`src/rtl/serial_mag_comp_ctrl_comp1.sv`:
```
// rtl/serial_mag_comp_ctrl_comp1.sv - 1-bit magnitude comparator cell
// Zx flags X>Y, Zy flags X<Y, Zeq flags X==Y for one bit pair.
module comp1 (
    input  logic x_i,
    input  logic y_i,
    output logic zx_o,
    output logic zy_o,
    output logic zeq_o
);
    assign zx_o  = x_i & ~y_i;
    assign zy_o  = ~x_i & y_i;
    assign zeq_o = ~(x_i ^ y_i);
endmodule

```
`src/rtl/serial_mag_comp_ctrl.sv`:
```
// rtl/serial_mag_comp_ctrl.sv - bit-serial MSB-first unsigned magnitude compare sequencer
// One comparator cell examines one bit pair per clock; result held until the next accepted START.
module serial_mag_comp_ctrl #(
    parameter int W          = 8,
    parameter bit EARLY_EXIT = 1'b1
) (
    input  logic                     CLK,
    input  logic                     RST,
    input  logic                     START,
    input  logic [W-1:0]             A,
    input  logic [W-1:0]             B,
    output logic                     BUSY,
    output logic                     DONE,
    output logic                     GT,
    output logic                     LT,
    output logic                     EQ,
    output logic [$clog2(W+1)-1:0]   NBITS
);
    localparam int CW = (W > 1) ? $clog2(W) : 1;
    localparam int NW = $clog2(W + 1);

    localparam logic [1:0] S_IDLE = 2'd0;
    localparam logic [1:0] S_RUN  = 2'd1;
    localparam logic [1:0] S_FIN  = 2'd2;

    logic [1:0]    state_q, state_d;
    logic [W-1:0]  sa_q, sb_q;
    logic [CW-1:0] cnt_q;
    logic          found_q, gtf_q, ltf_q;
    logic          busy_q, done_q, gt_q, lt_q, eq_q;
    logic          busy_d, done_d, gt_d, lt_d, eq_d;
    logic [NW-1:0] nbits_q, nbits_d;

    logic zx, zy, zeq;
    logic start_ok, diff_now, gt_now, lt_now, finish;

    comp1 u_comp1 (
        .x_i   (sa_q[W-1]),
        .y_i   (sb_q[W-1]),
        .zx_o  (zx),
        .zy_o  (zy),
        .zeq_o (zeq)
    );

    // The first differing bit decides; later bits only matter for fixed latency.
    assign start_ok = START && ((state_q == S_IDLE) || (state_q == S_FIN));
    assign diff_now = found_q | ~zeq;
    assign gt_now   = found_q ? gtf_q : zx;
    assign lt_now   = found_q ? ltf_q : zy;
    assign finish   = (state_q == S_RUN) &&
                      ((EARLY_EXIT && diff_now) || (cnt_q == '0));

    always_comb begin
        state_d = S_IDLE;
        case (state_q)
            S_IDLE:  state_d = start_ok ? S_RUN : S_IDLE;
            S_RUN:   state_d = finish ? S_FIN : S_RUN;
            S_FIN:   state_d = start_ok ? S_RUN : S_IDLE;
            default: state_d = S_IDLE;
        endcase
    end

    always_comb begin
        busy_d  = (state_d == S_RUN);
        done_d  = (state_d == S_FIN);
        gt_d    = gt_q;
        lt_d    = lt_q;
        eq_d    = eq_q;
        nbits_d = nbits_q;
        if (start_ok) begin
            gt_d    = 1'b0;
            lt_d    = 1'b0;
            eq_d    = 1'b0;
            nbits_d = '0;
        end else if (finish) begin
            gt_d    = gt_now;
            lt_d    = lt_now;
            eq_d    = ~diff_now;
            nbits_d = NW'(W) - NW'(cnt_q);
        end
    end

    always_ff @(posedge CLK) begin
        if (RST) begin
            state_q <= S_IDLE;
            sa_q    <= '0;
            sb_q    <= '0;
            cnt_q   <= '0;
            found_q <= 1'b0;
            gtf_q   <= 1'b0;
            ltf_q   <= 1'b0;
            busy_q  <= 1'b0;
            done_q  <= 1'b0;
            gt_q    <= 1'b0;
            lt_q    <= 1'b0;
            eq_q    <= 1'b0;
            nbits_q <= '0;
        end else begin
            state_q <= state_d;
            busy_q  <= busy_d;
            done_q  <= done_d;
            gt_q    <= gt_d;
            lt_q    <= lt_d;
            eq_q    <= eq_d;
            nbits_q <= nbits_d;
            if (start_ok) begin
                sa_q    <= A;
                sb_q    <= B;
                cnt_q   <= CW'(W - 1);
                found_q <= 1'b0;
                gtf_q   <= 1'b0;
                ltf_q   <= 1'b0;
            end else if (state_q == S_RUN) begin
                if (!found_q) begin
                    gtf_q   <= zx;
                    ltf_q   <= zy;
                    found_q <= ~zeq;
                end
                if (!finish) begin
                    sa_q  <= sa_q << 1;
                    sb_q  <= sb_q << 1;
                    cnt_q <= cnt_q - 1'b1;
                end
            end
        end
    end

    assign BUSY  = busy_q;
    assign DONE  = done_q;
    assign GT    = gt_q;
    assign LT    = lt_q;
    assign EQ    = eq_q;
    assign NBITS = nbits_q;
endmodule
```
`config.mk`:
```
export PLATFORM = ihp-sg13g2
export DESIGN_NAME = serial_mag_comp_ctrl
export DESIGN_NICKNAME = d
export VERILOG_FILES = /design/src/rtl/serial_mag_comp_ctrl_comp1.sv /design/src/rtl/serial_mag_comp_ctrl.sv
export SDC_FILE = /design/constraint.sdc
export NUM_CORES = 1
export LEC_CHECK = 0
export ABC_AREA = 0
export BUFFER_PORTS_ARGS = -buffer_cell sg13g2_buf_2
export CAP_MARGIN = 20
export CORE_MARGIN = 20
export CORE_UTILIZATION = 35
export CTS_CLUSTER_SIZE = 4
export DETAILED_ROUTE_END_ITERATION = 8
export GPL_ROUTABILITY_DRIVEN = 0
export GPL_TIMING_DRIVEN = 0
export SYNTH_ARGS = -nofsm -noshare
export SYNTH_HDL_FRONTEND = slang
export SYNTH_SLANG_ARGS = --single-unit
```
`constraint.sdc`:
```
create_clock -name CLK -period 1.5 [get_ports CLK]
set_input_delay 0.075 -clock CLK [delete_from_list [all_inputs] [get_ports CLK]]
set_output_delay 0.075 -clock CLK [all_outputs]
set_load 0.01 [all_outputs]
```
==> impl_metrics.tcl, run 1 <==
set metrics [dict create \
    status "finished clean" \
    synthCells 172 \
    metal4_usage_pct 0 \
    synth_ff_type "dfrbpq_1" \
    ir_worst_vdd_uv 4550 \
    fill_cells 496 \
    critPathCaptureType "register" \
    synth.distinct_cells 23 \
    synth-seq-area-share_pct 52.6 \
    grt-ovfl-total 0 \
    num_rows 23 \
    cts_tree "built" \
    max_freq_mhz 706 \
    fanout_violations 0 \
    hp-class "in2reg" \
    rsz0062_at_grt "no" \
    min_period_ns 1.42 \
    num_io_pins 28 \
    synth_seq_cells 31 \
    dieArea_mm2 0.0171 \
    p_leak_nw 278 \
    dp_hpwl_um 4130 \
    grtUsagemetal2_pct 11.9 \
    slew_violations 0 \
    track_usage_pct 4.67 \
    firstDrtPassIters 4 \
    worstPathCellList "xor2_1, nor4_2, buf_8, buf_1, a21oi_2, a221oi_1" \
    finalSetupTns_ns 0 \
    area_delta_synth_final_pct 24.0 \
    drc 0 \
    grt_pass1_vias 1435 \
    tightest_slew_ns 0.360 \
    die_w_um 131 \
    hold-worst-slack_ns 0.0285 \
    via_per_inst 5.41 \
    htree_levels 3 \
    antenna_found_initial 0 \
    power_density_mw_per_mm2 525 \
    synth_warnings 1 \
    worstSetupPathType "reg2reg" \
    die_y_um 131 \
    start_util_pct 36.8 \
    grt_use_metal3_pct 7.35 \
    port_buffers 27 \
    crit_path_max_fanout 8 \
    netlist_area_mm2 0.00288 \
    cts-root-buf "buf_4" \
    wl_per_cell_um 21.1 \
    cp_slowest_stage_delay_ns 0.24 \
    max_slew_margin_pct 85.6 \
    drive_gt1_share_pct 19.8 \
    finClkSkew_ns 0.00545 \
    tap_cells 0 \
    dr_total_vias 1363 \
    nNetsFinal 272 \
    clock_latency_ns 0.22 \
    clock-sinks 31 \
    setup_violations 0 \
    cts_hold_buf 0 \
    grt_max_degree 9 \
    routed_wl_um 5330 \
    n_antenna_cell 0 \
    slowest_stage "buf_1" \
    finalHoldViolations 0 \
    crit_family "buffers and inverters" \
    busiest_layer "Metal2" \
    antenna_left 0 \
    fin_crit_sh_pct 94.4 \
    cts_buffers 9 \
    arrival_ns 1.49 \
    fp.coreArea_mm2 0.00785 \
    path_clk_slew_ns 0.04 \
    design_area_mm2 0.00358 \
    syn_area_per_cell_um2 16.8 \
    clock_path_buffers 2 \
    start_kind "register" \
    drt_iter0_drc 58 \
    cap_violations 0 \
    grt_pass1_wl_um 8670 \
    placed_area_mm2 0.00343 \
    cp.buffers_inverters 2 \
    cp.required_ns 1.58 \
]
==> cell families (layout without fill, tap and decap cells) <==
family                 count (synthesis)  count (layout)  synth area share, %
XOR/XNOR                               3               3                 1.51
AO/OA/AOI/OAI                         49              49                 19.9
other                                  1              31                0.252
AND/OR/NAND/NOR                       60              60                 17.6
flip-flops                            31              31                 52.6
buffers and inverters                 28              78                 8.11
==> placed cells by master, fill, tap and decap left out, drive strengths merged <==
| cell | count |
|---|---|
| a21oi | 23 |
| a221oi | 16 |
| a22oi | 2 |
| buf | 63 |
| dfrbpq | 31 |
| inv | 15 |
| nand2 | 22 |
| nand2b | 5 |
| nand3 | 6 |
| nand4 | 1 |
| nor2 | 8 |
| nor2b | 3 |
| nor3 | 13 |
| nor4 | 1 |
| o21ai | 8 |
| or3 | 1 |
| tiehi | 31 |
| xnor2 | 1 |
| xor2 | 2 |
==> synth_stat cells, types with 2 or more instances <==
cell      number  share of area, %
nand2_1       22               5.5
nor2_1         8               2.0
a221oi_1      16               8.1
inv_1         14               2.6
buf_8          2               1.6
xor2_1         2               1.0
dfrbpq_1      31                53
buf_1          8               2.0
nor3_1        13               4.1
buf_4          3               1.5
o21ai_1        8               2.5
nand2b_1       5               1.6
nor2b_1        3              0.94
nand3_1        6               1.9
a21oi_2        7               3.5
a22oi_1        2              0.75
a21oi_1       16               5.0
==> state kept, by name, summed over array words and instances (netlist names) <==
| signal | cells |
|---|---|
| sa_q | 8 |
| sb_q | 8 |
| NBITS | 4 |
| cnt_q | 3 |
| BUSY | 1 |
| DONE | 1 |
| EQ | 1 |
| GT | 1 |
| LT | 1 |
| found_q | 1 |
| gtf_q | 1 |
| ltf_q | 1 |
==> worst register-to-register path, delay by kind of cell, from the launching register on <==
| family | cells | stage delay [ns] |
|---|---|---|
| and+or+nand+nor | 1 | 0.23 |
| xor gates and xnor gates | 1 | 0.18 |
| AOI/OAI and AO/OA | 2 | 0.27 |
| DFF | 1 | 0.23 |
| buffers and inverters | 2 | 0.36 |
==> layout make-up <==
cell class	instances	area, um^2	share of cell area (%)
repair buffers	40	339	9.48
clock inverters	1	5.44	0.152
flip-flops and latches	31	1520	42.4
inverters	14	76.2	2.13
clock buffers	9	131	3.65
multi-input cells	112	1120	31.4
tie cells	31	225	6.29
plain buffers	14	158	4.41
==> stage by stage <==
| stage | std cells | power (mW) | worst slack, ns | util, % |
|---|---|---|---|---|
| finish | 252 | 1.88 | 0.0844 | 45.6 |
| detailed placement | 241 | 1.48 | -0.0780 | 43.8 |
| CTS | 252 | 1.90 | 0.0883 | 45.6 |
| global route | 252 | 1.96 | 0.00105 | 45.6 |
| floorplan | 202 | 1.39 | 0.377 | - |
| global placement | 229 | 1.46 | 0.200 | 42.7 |
==> final timing paths <==
check        startpoint      end  slack, ns  depth (start not counted)
min reg2reg          EQ       EQ       0.30                          2
max             sb_q[7]  sa_q[3]       0.08                          6
max reg2reg     sb_q[7]  sa_q[3]       0.08                          6
min                A[1]  sa_q[1]       0.03                          3
==> per-layer routing <==
layer	part of all wire [%]	wire length, um	vias up
Metal1	-	-	763
Metal2	55	2920	589
Metal5	0	0	-
Metal3	45	2380	11
Metal4	0.56	30	0
==> repair_timing <==
item | 4_1_cts | 5_1_grt
setup endpoints to repair | 7 | 0
setup buffers | 1 | 0
gates resized for setup | 0 | 0
==> power by group <==
part | switching (mW) | internal [mW]
sequential | 0.0277 | 1.19
clock | 0.194 | 0.221
combinational | 0.144 | 0.102
Note: power is estimated with default switching activity, not from simulation.
==> inputs of run 2 (changes only) <==
PLACE_DENSITY = 0.6   (was not set)
==> impl_metrics.tcl, run 2 (synthesis results as in run 1) <==
set metrics [dict create \
    drc 0 \
    num_io_pins 28 \
    setup_violations 0 \
    final_cell_count_no_fill 252 \
    fp.coreArea_mm2 0.00785 \
    nNetsFinal 272 \
    start_kind "register" \
    cts_tree "built" \
    arrival_ns 1.41 \
    crit_path_max_fanout 8 \
    min_period_ns 1.32 \
    antenna_found_initial 0 \
    n_antenna_cell 0 \
    cts_hold_buf 0 \
    antenna_left 0 \
    max_freq_mhz 755 \
    clock-sinks 31 \
    wl_metal3_um 2500 \
    maxUsedRoutingLayer "Metal4" \
    ir_worst_vdd_uv 2970 \
    power_density_mw_per_mm2 525 \
    path_clk_slew_ns 0.04 \
    via_per_inst 5.33 \
    timing.rr.end "sb_q[6]" \
    grt-ovfl-total 0 \
    drive_gt1_share_pct 20.2 \
    rsz0062_at_grt "no" \
    status "finished clean" \
    final_cell_mix "31 x dfrbpq_1, 31 x tiehi, 29 x buf_2" \
    worstSetupPathType "reg2reg" \
    wl_per_cell_um 20.9 \
    grt_pass1_vias 1509 \
    hold-worst-slack_ns 0.0298 \
    drt_iter0_drc 37 \
    slowest_stage "dfrbpq_1" \
    drt-metal2-wl_um 2740 \
    dp_hpwl_um 4100 \
    routed_wl_um 5280 \
    max_slew_margin_pct 84.7 \
    die_y_um 131 \
    worstPathCellList "buf_8, or3_1, nand4_1, buf_1, buf_2, buf_1, nand2_1, a221oi_1" \
    cap_violations 0 \
    port_buffers 27 \
    crit_path_frequent_cell "buf_1" \
    die_w_um 131 \
    fin_crit_sh_pct 88.3 \
    cp.required_ns 1.58 \
    cts_buffers 9 \
    grt_pass1_wl_um 8780 \
    fanout_violations 0 \
    slew_violations 0 \
    r2r_cells 8 \
    finalHoldViolations 0 \
    clock_path_buffers 2 \
    dr_wl_metal4_um 37 \
    finClkSkew_ns 0.00397 \
    reg2reg_from "cnt_q[0]" \
    dr_total_vias 1344 \
    area_delta_synth_final_pct 24.1 \
    cp_slowest_stage_delay_ns 0.18 \
    firstDrtPassIters 4 \
    min_to "sb_q[0]" \
    tightest_slew_ns 0.384 \
    dieArea_mm2 0.0171 \
    dp.cells 241 \
    worstHoldStart "B[0]" \
    design_area_mm2 0.00358 \
    power.total_mw 1.88 \
    final_util_pct 45.6 \
    holdPathStages 3 \
    htree_levels 3 \
    hp-class "in2reg" \
    placed_area_mm2 0.00343 \
    tap_cells 0 \
    cts-root-buf "buf_4" \
    num_rows 23 \
    grt_max_degree 9 \
    p_leak_nw 275 \
    critPathCaptureType "register" \
    track_usage_pct 4.63 \
    regToRegSetupSlack_ns 0.18 \
    start_util_pct 36.8 \
    clock_latency_ns 0.22 \
]
## run 2: metrics by stage
step	TNS [ns]	setup slack, ns
3_3_place_gp	0	0.174
3_5_place_dp	-0.568	-0.0903
5_1_grt	0	0.0106
2_1_floorplan	0	0.377
4_1_cts	0	0.112
6_report	0	0.176
## run 2: how the worst max path moves through the flow
stage / start / endpoint / slack (ns) / depth (start not counted)
2_1_floorplan: BUSY / sa_q[2] / 0.38 / 6
3_3_place_gp: BUSY / sa_q[5] / 0.17 / 6
3_5_place_dp: BUSY / sb_q[5] / -0.09 / 7
4_1_cts: BUSY / sb_q[5] / 0.11 / 7
5_1_grt: cnt_q[0] / sb_q[6] / 0.01 / 8
6_report: cnt_q[0] / sb_q[6] / 0.18 / 8
## run 2: timing repair
| action | in CTS | in global routing |
|---|---|---|
| pin swaps | 1 | 0 |
| setup buffers | 1 | 0 |
| resized for setup | 0 | 1 |
| endpoints found under the setup margin | 8 | 1 |
| cloned | 0 | 0 |
## run 2: layout make-up
type	instances	area (um^2)
Tie cell	31	225
Buffer	14	158
Sequential cell	31	1520
Clock buffer	9	131
Multi-Input combinational cell	112	1120
Inverter	14	76.2
Timing Repair Buffer	40	341
Clock inverter	1	5.44
Fill cell	502	4270
## run 2: metal layers
layer   track usage [%]  vias to the layer above
Metal3             7.50                       10
Metal5                0                        -
Metal4                0                        0
Metal2             11.5                      575
Metal1                -                      759
## run 2: where the power goes
group / internal, mW / switching (mW)
Clock: 0.221 / 0.195
Combinational: 0.103 / 0.143
Sequential: 1.19 / 0.0276
## run 2: worst max-delay path: cells and delay by family (launching register included)
family | cells | cell delay (ns)
buffers and inverters | 4 | 0.52
AO/OA/AOI/OAI | 1 | 0.13
flip-flops | 1 | 0.18
AND/OR/NAND/NOR | 3 | 0.34
